File: src/rtl/eig_sched.sv
// Round-robin scheduler sharing one eig_core between N_CH requesters, with a
// watchdog that aborts core runs that never signal completion.
module eig_sched #(
    parameter int N_CH        = 4,
    parameter int TIMEOUT_CYC = 256,
    parameter int CNT_W       = 8
) (
    input  logic                     clk,
    input  logic                     rst_n,
    input  logic                     ena,
    input  logic [N_CH-1:0]          req_valid,
    input  logic [N_CH*32-1:0]       req_a0,
    input  logic [N_CH*32-1:0]       req_a1,
    output logic [N_CH-1:0]          req_ready,
    output logic                     core_start,
    output logic [31:0]              core_a0,
    output logic [31:0]              core_a1,
    input  logic                     core_done,
    input  logic [31:0]              core_kappa,
    input  logic [31:0]              core_inv_kappa,
    input  logic [2:0]               core_regime,
    output logic                     res_valid,
    input  logic                     res_ready,
    output logic [$clog2(N_CH)-1:0]  res_ch,
    output logic [31:0]              res_kappa,
    output logic [31:0]              res_inv_kappa,
    output logic [2:0]               res_regime,
    output logic                     res_timeout,
    output logic [CNT_W-1:0]         timeout_cnt,
    output logic [1:0]               state_dbg
);

    localparam int PTR_W = $clog2(N_CH);
    localparam int TMR_W = $clog2(TIMEOUT_CYC);
    localparam logic [TMR_W-1:0] TMR_LAST = TMR_W'(TIMEOUT_CYC - 1);

    typedef enum logic [1:0] {
        S_IDLE   = 2'd0,
        S_LAUNCH = 2'd1,
        S_WAIT   = 2'd2,
        S_OUT    = 2'd3
    } state_t;

    state_t             state_q, state_d;
    logic [PTR_W-1:0]   rr_ptr_q, rr_ptr_d;
    logic [TMR_W-1:0]   timer_q, timer_d;
    logic [31:0]        core_a0_q, core_a0_d;
    logic [31:0]        core_a1_q, core_a1_d;
    logic               res_valid_q, res_valid_d;
    logic [PTR_W-1:0]   res_ch_q, res_ch_d;
    logic [31:0]        res_kappa_q, res_kappa_d;
    logic [31:0]        res_inv_kappa_q, res_inv_kappa_d;
    logic [2:0]         res_regime_q, res_regime_d;
    logic               res_timeout_q, res_timeout_d;
    logic [CNT_W-1:0]   timeout_cnt_q, timeout_cnt_d;

    logic               grant_found;
    logic [PTR_W-1:0]   grant_idx;
    logic [PTR_W-1:0]   cand_idx;
    int                 cand;

    // Scanning downward lets the lowest offset from rr_ptr win without a break.
    always_comb begin
        grant_found = 1'b0;
        grant_idx   = '0;
        cand        = 0;
        cand_idx    = '0;
        for (int i = N_CH - 1; i >= 0; i--) begin
            cand = int'(rr_ptr_q) + i;
            if (cand >= N_CH) cand = cand - N_CH;
            cand_idx = PTR_W'(cand);
            if (req_valid[cand_idx]) begin
                grant_found = 1'b1;
                grant_idx   = cand_idx;
            end
        end
    end

    // valid/ready: a request moves in the cycle req_valid[i] && req_ready[i];
    // a result moves in the cycle res_valid && res_ready && ena.
    assign req_ready  = (rst_n && ena && state_q == S_IDLE && grant_found)
                        ? (N_CH'(1) << grant_idx) : '0;
    assign core_start = ena && (state_q == S_LAUNCH);

    always_comb begin
        state_d         = state_q;
        rr_ptr_d        = rr_ptr_q;
        timer_d         = timer_q;
        core_a0_d       = core_a0_q;
        core_a1_d       = core_a1_q;
        res_valid_d     = res_valid_q;
        res_ch_d        = res_ch_q;
        res_kappa_d     = res_kappa_q;
        res_inv_kappa_d = res_inv_kappa_q;
        res_regime_d    = res_regime_q;
        res_timeout_d   = res_timeout_q;
        timeout_cnt_d   = timeout_cnt_q;
        if (ena) begin
            case (state_q)
                S_IDLE: begin
                    if (grant_found) begin
                        core_a0_d = req_a0[{grant_idx, 5'b0} +: 32];
                        core_a1_d = req_a1[{grant_idx, 5'b0} +: 32];
                        res_ch_d  = grant_idx;
                        rr_ptr_d  = (grant_idx == PTR_W'(N_CH - 1))
                                    ? '0 : grant_idx + PTR_W'(1);
                        state_d   = S_LAUNCH;
                    end
                end
                S_LAUNCH: begin
                    timer_d = '0;
                    state_d = S_WAIT;
                end
                S_WAIT: begin
                    // A completion on the expiry cycle still counts as a real result.
                    if (core_done) begin
                        res_kappa_d     = core_kappa;
                        res_inv_kappa_d = core_inv_kappa;
                        res_regime_d    = core_regime;
                        res_timeout_d   = 1'b0;
                        res_valid_d     = 1'b1;
                        state_d         = S_OUT;
                    end else if (timer_q == TMR_LAST) begin
                        res_kappa_d     = '0;
                        res_inv_kappa_d = '0;
                        res_regime_d    = '0;
                        res_timeout_d   = 1'b1;
                        res_valid_d     = 1'b1;
                        if (timeout_cnt_q != '1) timeout_cnt_d = timeout_cnt_q + CNT_W'(1);
                        state_d         = S_OUT;
                    end else begin
                        timer_d = timer_q + TMR_W'(1);
                    end
                end
                S_OUT: begin
                    if (res_ready) begin
                        res_valid_d = 1'b0;
                        state_d     = S_IDLE;
                    end
                end
                default: state_d = S_IDLE;
            endcase
        end
    end

    always_ff @(posedge clk or negedge rst_n) begin
        if (!rst_n) begin
            state_q         <= S_IDLE;
            rr_ptr_q        <= '0;
            timer_q         <= '0;
            core_a0_q       <= '0;
            core_a1_q       <= '0;
            res_valid_q     <= 1'b0;
            res_ch_q        <= '0;
            res_kappa_q     <= '0;
            res_inv_kappa_q <= '0;
            res_regime_q    <= '0;
            res_timeout_q   <= 1'b0;
            timeout_cnt_q   <= '0;
        end else begin
            state_q         <= state_d;
            rr_ptr_q        <= rr_ptr_d;
            timer_q         <= timer_d;
            core_a0_q       <= core_a0_d;
            core_a1_q       <= core_a1_d;
            res_valid_q     <= res_valid_d;
            res_ch_q        <= res_ch_d;
            res_kappa_q     <= res_kappa_d;
            res_inv_kappa_q <= res_inv_kappa_d;
            res_regime_q    <= res_regime_d;
            res_timeout_q   <= res_timeout_d;
            timeout_cnt_q   <= timeout_cnt_d;
        end
    end

    assign core_a0       = core_a0_q;
    assign core_a1       = core_a1_q;
    assign res_valid     = res_valid_q;
    assign res_ch        = res_ch_q;
    assign res_kappa     = res_kappa_q;
    assign res_inv_kappa = res_inv_kappa_q;
    assign res_regime    = res_regime_q;
    assign res_timeout   = res_timeout_q;
    assign timeout_cnt   = timeout_cnt_q;
    assign state_dbg     = state_q;

endmodule
File: config.mk
export PLATFORM = ihp-sg13g2
export DESIGN_NAME = eig_sched
export DESIGN_NICKNAME = d
export VERILOG_FILES = /design/src/rtl/eig_sched.sv
export SDC_FILE = /design/constraint.sdc
export NUM_CORES = 1
export LEC_CHECK = 0
export BUFFER_PORTS_ARGS = -buffer_cell sg13g2_buf_2
export CAP_MARGIN = 30
export CELL_PAD_IN_SITES_DETAIL_PLACEMENT = 1
export CELL_PAD_IN_SITES_GLOBAL_PLACEMENT = 1
export CORE_ASPECT_RATIO = 2
export CORE_UTILIZATION = 39
export CTS_CLUSTER_SIZE = 6
export DETAILED_ROUTE_END_ITERATION = 10
export PLACE_DENSITY = 0.95
export SYNTH_ARGS = -nofsm -noshare
export SYNTH_HDL_FRONTEND = slang
export SYNTH_SLANG_ARGS = --single-unit
export TNS_END_PERCENT = 1
File: constraint.sdc
create_clock -name clk -period 2.3 [get_ports clk]
set_input_delay 0 -clock clk [delete_from_list [all_inputs] [get_ports clk]]
set_output_delay 0 -clock clk [all_outputs]
set_load 0.02 [all_outputs]
==> metrics.md, run 1 <==
| Metric | Value |
|---|---|
| Initial drt markers | 1347 |
| Netlist cell types | 34 |
| Global-route wire length before repair | around 110000 um |
| CTS tree | done |
| PwrDens | about 580 mW/mm2 |
| Violated checks | fanout limit, setup timing |
| CTS HTree Levels | 5 |
| P_int | around 0.010 W |
| Die ar. | about 0.057 mm2 |
| Layout Nets | 2223 |
| Multi-input logic area | around 0.0060 mm2 |
| WP data required | roughly 2500 ps |
| VDD IR max | approximately 0.015 V |
| Sequential share of power | 0.372 |
| CP peak stage delay | ~470 ps |
| Max-cap violations | 0 |
| Avg WL per Cell | 44.31 um |
| Syn Std Cell Area | between 0.015 and 0.02 mm2 |
| R2R setup slack | -60 ps |
| Die boundary height | ~320 um |
| Minimum clock period | around 2400 ps |
| Global routing usage on Metal2 | 0.4506 |
| Filler cell count in the final layout | around 2700 |
| 1st-pass router iterations | 6 |
| Drt total wl | 83910 um |
| Worst setup SP type | flip-flop |
| DRC | 0 |
| Placed Instances | roughly 1600 |
| Post-DR vias/cell | slightly below 7 |
| Dpl hpwl | 47520 um |
| Initial core utilization | 0.3934 |
| Clock slew seen by the registers of the worst setup and hold paths | around 20 ps |
| Leakage | roughly 890 nW |
| Net Sw Power | roughly 0.005 W |
| Yosys top cell by area | dfrbpq_1 |
| Critical path data arrival time | 2530 ps |
| Tap cell count | 0 |
| Crit path max-delay cell type | dlygate4sd3_1 |
| Synthesis-stage register bit count | 155 |
| Top_reg_cell synth | dfrbpq_1 |
| Min-delay worst type | in2reg |
| CP Class | reg2reg |
| Largest net degree at the start of global routing | 17 |
| Sw Ratio | 0.3233 |
| Dpl ws | between 500 and 600 ps |
| Max-slew violations | 0 |
| Antenna violations before repair | 0 |
| Max-fanout violation count | 1 |
| Synth area leaders | dfrbpq_1, o21ai_1, inv_1, a221oi_1, and3_1 |
| Vias in the first global route | around 13000 |
| RSZ-0062 raised after global routing | yes |
| Final setup skew | between 6 and 7 ps |
| GRT Util Overall | 0.1820 |
| Antenna Nets Post-Route | 0 |
| Post-synthesis sequential area ratio | 0.4792 |
| Io pins | about 480 |
| Yosys Warn Count | 1 |
| Total number of vias | around 13000 |
| Final setup viols | 7 |
| Crit Path Max Fanout | 7 |
| RD Place Congestion | just under 0.7 |
| Fin cells | 1894 |
| Relative slew slack | 0.7438 |
| Mean Syn Cell Area | 15.19 um2 |
| Metal4 usage | 0.02963 |
| GR peak layer | Metal2 |
| Clk root buf | buf_16 |
| Worst Setup End Kind | flip-flop |
| Pwr Total | 0.01544 W |
| Grt Metal3 use | 0.2677 |
| Clock Path Buffers | 3 |
| Fin worst setup slack | -63.09 ps |
| Share of the synthesized area in the top cell type | 0.4792 |
| Comb pwr share | 0.349 |
| Cells along the critical path | buf_2 -> nor2b_2 -> a22oi_1 -> a21o_2 -> buf_1 -> buf_1 -> a221oi_1 -> dlygate4sd3_1 -> a22oi_1 -> dlygate4sd3_1 |
| Fmax | roughly 420 MHz |
| Worst-skew pair later-pin latency | a little under 300 ps |
| Site row count | 75 |
| Sink Count | 155 |
| Syn Inst Count | ~1000 |
| Die extent in x | ~180 um |
| Total grt overflow | 0 |
| Antenna Cells | 0 |
| Clock power frac | 0.278 |
| Area Overhead vs Synth | 68.22% |
| Final Hold Fails | 0 |
| CTS buffer count | 49 |
| Fin Setup TNS | -215.2 ps |
| Sequential cell area | 0.007597 mm2 |
| Status | complete, but fails checks |
| Mapped Nets | about 1400 |
| Actual slew at the worst max-slew pin | roughly 640 ps |
| Share of cells above drive strength 1 | 0.2973 |
| Tcrit/Tclk final | 1.027 |
| Placeable Area | between 0.04 and 0.05 mm2 |
| IO buf count | 481 |
| Hold slack | roughly 19 ps |
-- metrics by stage --
stage	cell area, um2	utilization
after floorplan	15850	-
after global placement	20220	0.5021
after detailed placement	20220	0.5021
after CTS	26520	0.6585
after global routing	26660	0.6618
final	26660	0.6618
-- critical path: cells and delay by family (launching register included) --
kind / cells / cell delay [ps]
buffers and inverters: 5 / 1210
AO/OA/AOI/OAI: 4 / 610
flip-flops: 1 / 230
AND/OR/NAND/NOR: 1 / 180
-- path summary, 6_finish.rpt --
kind                                    start       endpoint  cells after the start
worst max-delay path              rr_ptr_q[1]    core_a1[10]                     10
worst min-delay path               req_a0[91]    core_a0[27]                      3
worst max register to register    rr_ptr_q[1]    core_a1[10]                     10
worst min register to register  res_regime[2]  res_regime[2]                      2
max in group asynchronous               rst_n  res_kappa[16]                      5
min in group asynchronous               rst_n    core_a0[30]                      2
-- routing by layer --
layer,part of all wire,vias up,routed length [um]
Metal1,-,5380,-
Metal2,0.46,6586,38680
Metal3,0.42,1138,34870
Metal4,0.12,26,10190
Metal5,0.0020,-,166
-- Yosys cell counts (5+ instances only) --
| library cell | count |
|---|---|
| nand2_1 | 82 |
| buf_1 | 11 |
| nand3b_1 | 6 |
| a21o_1 | 5 |
| dfrbpq_1 | 155 |
| nor2b_1 | 6 |
| a21oi_1 | 75 |
| buf_4 | 31 |
| inv_1 | 204 |
| a221oi_1 | 65 |
| nand3_1 | 10 |
| buf_2 | 50 |
| nor2_1 | 12 |
| a22oi_1 | 66 |
| and3_1 | 69 |
| buf_8 | 7 |
| nand2b_1 | 8 |
| o21ai_1 | 153 |
| and2_1 | 5 |
-- kinds of logic after synthesis --
logic type	count (synthesis)	share of synthesized area
mux	2	0.002290
buf+inv	303	0.1426
simple gates	214	0.1320
xor+xnor	4	0.003664
compound gates	365	0.2402
flops	155	0.4792
-- cell type report --
| type | count | area share |
|---|---|---|
| repair buffers | 896 | 0.3639 |
| flip-flops and latches | 155 | 0.2850 |
| multi-input cells | 585 | 0.2250 |
| clock buffers | 49 | 0.08338 |
| inverters | 204 | 0.04172 |
| clock inverters | 5 | 0.001021 |
-- power groups by stage --
stage	Clock, W	Sequential (W)	Combinational, W
after floorplan	0	0.00609	0.00171
after global placement	0	0.00553	0.00379
after detailed placement	0	0.00558	0.00397
after CTS	0.00425	0.00559	0.00478
after global routing	0.00443	0.00582	0.00567
final	0.00430	0.00575	0.00539
-- flip-flops by register name (all words and copies together) (netlist names), 3 cells and up --
signal / count
res_kappa: 32
timer_q: 8
core_a0: 32
core_a1: 32
res_inv_kappa: 32
res_regime: 3
timeout_cnt: 8
-- cell usage in the layout (no fill, tap or decap), types with 2 or more instances in the layout --
master	n
buf_2	499
dlygate4sd3_1	249
inv_1	208
o21ai_1	153
dfrbpq_1	153
buf_1	146
nand2_1	82
a21oi_1	75
and3_1	69
a22oi_1	66
a221oi_1	65
buf_16	49
nor2_1	12
nand3_1	10
nand2b_1	8
nor2b_1	6
nand3b_1	6
and2_1	5
nor3_1	4
a21o_1	4
xnor2_1	3
nor3_2	2
nand4_1	2
mux2_1	2
buf_8	2
dfrbpq_2	2
-- timing repair --
item / 4_1_cts / 5_1_grt
gates resized for setup: 0 / 12
endpoints found under the setup margin: 0 / 56
setup buffers: 0 / 13
endpoints found under the hold margin: 133 / 2
hold buffers: 248 / 3
No activity file was read; power rests on OpenSTA's default activity.
==> run 2, diff against run 1 <==
--- a/config.mk
+++ b/config.mk
@@ -10,10 +10,10 @@
 export CELL_PAD_IN_SITES_DETAIL_PLACEMENT = 1
 export CELL_PAD_IN_SITES_GLOBAL_PLACEMENT = 1
 export CORE_ASPECT_RATIO = 2
-export CORE_UTILIZATION = 39
+export CORE_UTILIZATION = 32
 export CTS_CLUSTER_SIZE = 6
 export DETAILED_ROUTE_END_ITERATION = 10
-export PLACE_DENSITY = 0.95
+export PLACE_DENSITY = 0.87
 export SYNTH_ARGS = -nofsm -noshare
 export SYNTH_HDL_FRONTEND = slang
 export SYNTH_SLANG_ARGS = --single-unit
==> constraint.sdc (replaced) <==
create_clock -name clk -period 2.1 [get_ports clk]
set_input_delay 0 -clock clk [delete_from_list [all_inputs] [get_ports clk]]
set_output_delay 0 -clock clk [all_outputs]
set_load 0.02 [all_outputs]
==> metrics.md, run 2 (synthesis gave the netlist of run 1 again) <==
| Metric | Value |
|---|---|
| Share of cells above drive strength 1 | 0.2987 |
| PwrDens | a little over 600 mW/mm2 |
| Critical path data arrival time | between 2000 and 2500 ps |
| Fin cells | roughly 1900 |
| Leading cell types in the layout, fill and taps excluded | buf_2, dlygate4sd3_1, inv_1 |
| R2R setup slack | -40 ps |
| Layout Nets | between 2000 and 2500 |
| DRC | 0 |
| Tcrit/Tclk final | 1.021 |
| Fmax | ~470 MHz |
| Worst-skew pair later-pin latency | around 300 ps |
| Clock Path Buffers | 3 |
| Placed Area | about 0.020 mm2 |
| Io pins | 482 |
| CTS HTree Levels | 5 |
| Vias in the first global route | between 10000 and 15000 |
| Antenna Nets Post-Route | 0 |
| 1st-pass router iterations | 5 |
| Worst Setup End Kind | flip-flop |
| Placeable Area | 0.04865 mm2 |
| Min-delay worst type | in2reg |
| Final setup viols | 1 |
| Filler cell count in the final layout | 3298 |
| IO buf count | slightly below 500 |
| Relative slew slack | 0.8229 |
| Dpl hpwl | roughly 48000 um |
| Post-route cell area | about 0.027 mm2 |
| CP Class | reg2reg |
| WP data required | approximately 2300 ps |
| Avg WL per Cell | 44.32 um |
| Hold slack | about 43 ps |
| CP top delay family | buffers and inverters |
| Placed Instances | 1586 |
| Clk root buf | buf_16 |
| Violated checks | fanout limit, setup timing |
| Final Hold Fails | 0 |
| Initial core utilization | 0.3257 |
| Worst setup SP type | flip-flop |
| Crit Path Max Fanout | 8 |
| Minimum clock period | around 2100 ps |
| Cells along the critical path | buf_1 -> inv_1 -> nand2_1 -> a221oi_1 -> buf_2 -> buf_1 -> buf_1 -> a221oi_1 -> dlygate4sd3_1 -> a22oi_1 -> dlygate4sd3_1 |
| CP Buf/Inv Count | 7 |
| Sink Count | 155 |
| Die ar. | 0.06727 mm2 |
| Post-DR vias/cell | between 6 and 7 |
| Die extent in x | slightly below 200 um |
| RSZ-0062 raised after global routing | yes |
| VDD IR max | ~0.0066 V |
| Actual slew at the worst max-slew pin | between 400 and 500 ps |
| Max-slew violations | 0 |
| Total number of vias | between 10000 and 15000 |
| Site row count | 82 |
| Fin worst setup slack | -44.95 ps |
| Total grt overflow | 0 |
| Global-route wire length before repair | 113300 um |
| Area Overhead vs Synth | 70.30% |
| Final Core Density | 0.5547 |
| Antenna violations before repair | 0 |
| Most used cell, CP | buf_1 |
| Antenna Cells | 0 |
| Leakage | around 1400 nW |
| Crit path max-delay cell type | dlygate4sd3_1 |
| Final setup skew | 17.22 ps |
| Largest net degree at the start of global routing | 17 |
| CP peak stage delay | approximately 430 ps |
| CTS tree | done |
| Clock slew seen by the registers of the worst setup and hold paths | approximately 20 ps |
| Commonest non-fill, non-tap cell in the layout | buf_2 |
| Initial drt markers | 1700 |
| Die boundary height | ~350 um |
| RD Place Congestion | approximately 0.73 |
| Status | complete, but fails checks |
| Tap cell count | 0 |
| Max-fanout violation count | 1 |
| GRT Util Overall | 0.1551 |
| Drt total wl | 84560 um |
| Max-cap violations | 0 |
| CTS buffer count | slightly below 50 |
## run 2: per-stage QoR
step                      setup TNS [ps]  setup slack [ps]  total power (W)
final                             -44.95            -44.95          0.01676
after global routing              -202.5            -122.5          0.01731
after CTS                              0             9.486          0.01590
after detailed placement               0             475.5          0.01053
after global placement                 0             568.5          0.01031
after floorplan                        0             946.5         0.008538
## run 2: repair_timing
item,4_1_cts,5_1_grt
hold buffers,260,0
gates resized for setup,0,16
hold endpoints to repair,134,0
endpoints found under the setup margin,0,40
setup buffers,0,9
## run 2: worst reg2reg max path, stage by stage, from the launching register on
cell           delay [ps]
dfrbpq_2              220
buf_1                 120
inv_1                  80
nand2_1                70
a221oi_1              200
buf_2                 150
buf_1                  90
buf_1                  80
a221oi_1               70
dlygate4sd3_1         430
a22oi_1               120
dlygate4sd3_1         410
## run 2: where the power goes
group	total (W)	switching, W	internal [W]
registers	0.00627	0.000610	0.00566
clock network	0.00472	0.00133	0.00339
logic	0.00578	0.00347	0.00231
## run 2: cell type report
cell class	count	area, um2	area share
clock buffers	49	2223	0.08236
inverters	204	1112	0.04121
clock inverters	5	27.22	0.001008
repair buffers	910	10020	0.3712
flip-flops and latches	155	7597	0.2815
multi-input cells	585	6011	0.2227
## run 2: worst paths after layout
| kind | to | cells past startpoint | startpoint |
|---|---|---|---|
| hold reg to reg | res_inv_kappa[9] | 2 | res_inv_kappa[9] |
| setup reg to reg | core_a1[0] | 11 | rr_ptr_q[1] |
| hold / removal | core_a0[28] | 3 | req_a0[28] |
| min in group asynchronous | res_ch[1] | 2 | rst_n |
| setup / recovery | core_a1[0] | 11 | rr_ptr_q[1] |
| max in group asynchronous | core_a0[8] | 4 | rst_n |
## run 2: layer usage
layer,vias up,wire length (um),GRT usage
Metal5,-,61,0
Metal4,14,9847,0.02414
Metal2,6518,39690,0.3932
Metal1,5424,-,-
Metal3,1134,34960,0.2212
==> run 3, diff against run 2 <==
--- a/config.mk
+++ b/config.mk
@@ -9,7 +9,7 @@
 export CAP_MARGIN = 30
 export CELL_PAD_IN_SITES_DETAIL_PLACEMENT = 1
 export CELL_PAD_IN_SITES_GLOBAL_PLACEMENT = 1
-export CORE_ASPECT_RATIO = 2
+export CORE_ASPECT_RATIO = 1.75
 export CORE_UTILIZATION = 32
 export CTS_CLUSTER_SIZE = 6
 export DETAILED_ROUTE_END_ITERATION = 10
==> metrics.md, run 3 (synthesis gave the netlist of run 1 again) <==
| Metric | Value |
|---|---|
| Status | complete, but fails checks |
| Violated checks | fanout limit |
| Share of cells above drive strength 1 | 0.2965 |
| Cells along the critical path | buf_1 -> nand2b_1 -> and3_1 -> buf_8 -> buf_1 -> buf_1 -> and3_1 -> o21ai_1 -> dlygate4sd3_1 -> a22oi_1 |
| Die extent in x | slightly above 200 um |
| Final setup skew | 14.52 ps |
| Fin cells | 1909 |
| Net Sw Power | about 0.0052 W |
| RD Place Congestion | 0.6785 |
| Dpl hpwl | a little under 50000 um |
| Post-DR vias/cell | 6.640 |
| Clk root buf | buf_16 |
| Final Hold Fails | 0 |
| CTS HTree Levels | 5 |
| Antenna Nets Post-Route | 0 |
| Relative slew slack | 0.8375 |
| Clock power frac | 0.285 |
| Most used cell, CP | buf_1 |
| Avg WL per Cell | about 42 um |
| Io pins | roughly 480 |
| Placed Instances | between 1500 and 2000 |
| CP top delay family | buffers and inverters |
| Total number of vias | between 10000 and 15000 |
| Min-delay worst type | in2reg |
| Antenna violations before repair | 0 |
| Clock slew seen by the registers of the worst setup and hold paths | 20 ps |
| Antenna Cells | 0 |
| 1st-pass router iterations | 5 |
| Clock Path Buffers | 3 |
| Max-slew violations | 0 |
| IO buf count | between 400 and 500 |
| Max-fanout violation count | 1 |
| Tap cell count | 0 |
| Max-cap violations | 0 |
| CTS buffer count | 49 |
| Post-CTS Setup Bufs | 0 |
| Global-route wire length before repair | between 100000 and 150000 um |
| Die ar. | roughly 0.067 mm2 |
| Fmax | 493.6 MHz |
| Leading cell types in the layout, fill and taps excluded | buf_2, dlygate4sd3_1, inv_1 |
| CP Buf/Inv Count | 5 |
| Sw Ratio | 0.3150 |
| Worst Setup End Kind | flip-flop |
| CP peak stage delay | 400 ps |
| WP data required | ~2300 ps |
| Total grt overflow | 0 |
| Area Overhead vs Synth | 70.59% |
| Leakage | about 1400 nW |
| DRC | 0 |
| Final setup viols | 0 |
| Site row count | 77 |
| Crit Path Max Fanout | 8 |
| Minimum clock period | between 2000 and 2500 ps |
| CP Class | reg2reg |
| PwrDens | ~610 mW/mm2 |
| Actual slew at the worst max-slew pin | 407.5 ps |
| Layout Nets | between 2000 and 2500 |
| Largest net degree at the start of global routing | 17 |
| Die boundary height | 329.4 um |
| Crit path max-delay cell type | dlygate4sd3_1 |
| Commonest non-fill, non-tap cell in the layout | buf_2 |
| Initial drt markers | 1231 |
| Vias in the first global route | ~13000 |
| Sink Count | between 150 and 200 |
| Critical path data arrival time | between 2000 and 2500 ps |
| Hold slack | ~37 ps |
| Drt total wl | 80400 um |
| Initial core utilization | 0.3250 |
| VDD IR max | just under 0.008 V |
| Sequential share of power | 0.378 |
| Worst-skew pair later-pin latency | 300 ps |
| P_int | about 0.011 W |
| Worst setup SP type | flip-flop |
| Comb pwr share | 0.337 |
| Placeable Area | approximately 0.05 mm2 |
| CTS tree | done |
| Tcrit/Tclk final | 0.9648 |
| GRT Util Overall | 0.1520 |
## run 3: cell count changes in the layout (fill, tap and decap cells not counted), moves of 2 or more
cell           before  now
dfrbpq_1          153  155
buf_2             495  501
buf_4               4    0
dfrbpq_2            2    0
dlygate4sd3_1     259  271
buf_1             145  133
## run 3: area by class of cell
cell class	instances	area [um2]
clock buffers	49	2223
clock inverters	5	27.22
fillers	3304	21730
inverters	204	1110
multi-input cells	585	6002
flip-flops and latches	155	7593
repair buffers	911	10080
## run 3: power groups by stage
stage / Combinational [W] / Sequential, W / Clock (W)
3_5_place_dp: 0.00443 / 0.00608 / 0
5_1_grt: 0.00587 / 0.00626 / 0.00485
4_1_cts: 0.00503 / 0.00609 / 0.00467
6_report: 0.00552 / 0.00619 / 0.00467
2_1_floorplan: 0.00187 / 0.00667 / 0
3_3_place_gp: 0.00429 / 0.00604 / 0
## run 3: worst paths after layout
check / startpoint / to / slack, ps / cells past startpoint
max: rr_ptr_q[1] / core_a0[9] / 70 / 10
min: req_a1[71] / core_a1[7] / 40 / 4
max reg2reg: rr_ptr_q[1] / core_a0[9] / 70 / 10
min reg2reg: res_kappa[5] / res_kappa[5] / 280 / 2
max in group asynchronous: rst_n / core_a1[16] / 1390 / 4
min in group asynchronous: rst_n / res_inv_kappa[8] / 140 / 2
## run 3: worst reg2reg max path, stage delays in order (launching register included)
cell and delay [ps]:
dfrbpq_1 200, buf_1 160, nand2b_1 100, and3_1 200, buf_8 130, buf_1 140, buf_1 200, and3_1 160
o21ai_1 80, dlygate4sd3_1 400, a22oi_1 120
## run 3: stage by stage
stage	setup slack [ps]	area, um2	total power [W]	TNS, ps	utilization
global route	-49.97	27030	0.01698	-135.5	0.5544
detailed placement	537.5	20340	0.01051	0	0.4171
CTS	52.61	26800	0.01580	0	0.5496
floorplan	946.5	15850	0.008538	0	-
global placement	573.8	20340	0.01033	0	0.4171
finish	73.96	27030	0.01638	0	0.5544
## run 3: repair_timing
item,in CTS,in global routing
endpoints found under the hold margin,135,11
hold buffers,258,13
setup endpoints to repair,0,6
gates resized for setup,0,10
## run 3: per-layer routing
metal   up-vias  wire length, um  global-route usage
Metal1     5427                -                   -
Metal2     6326            39190              0.3899
Metal3      904            33230              0.2164
Metal4       18             7830             0.02480
Metal5        -              152                   0
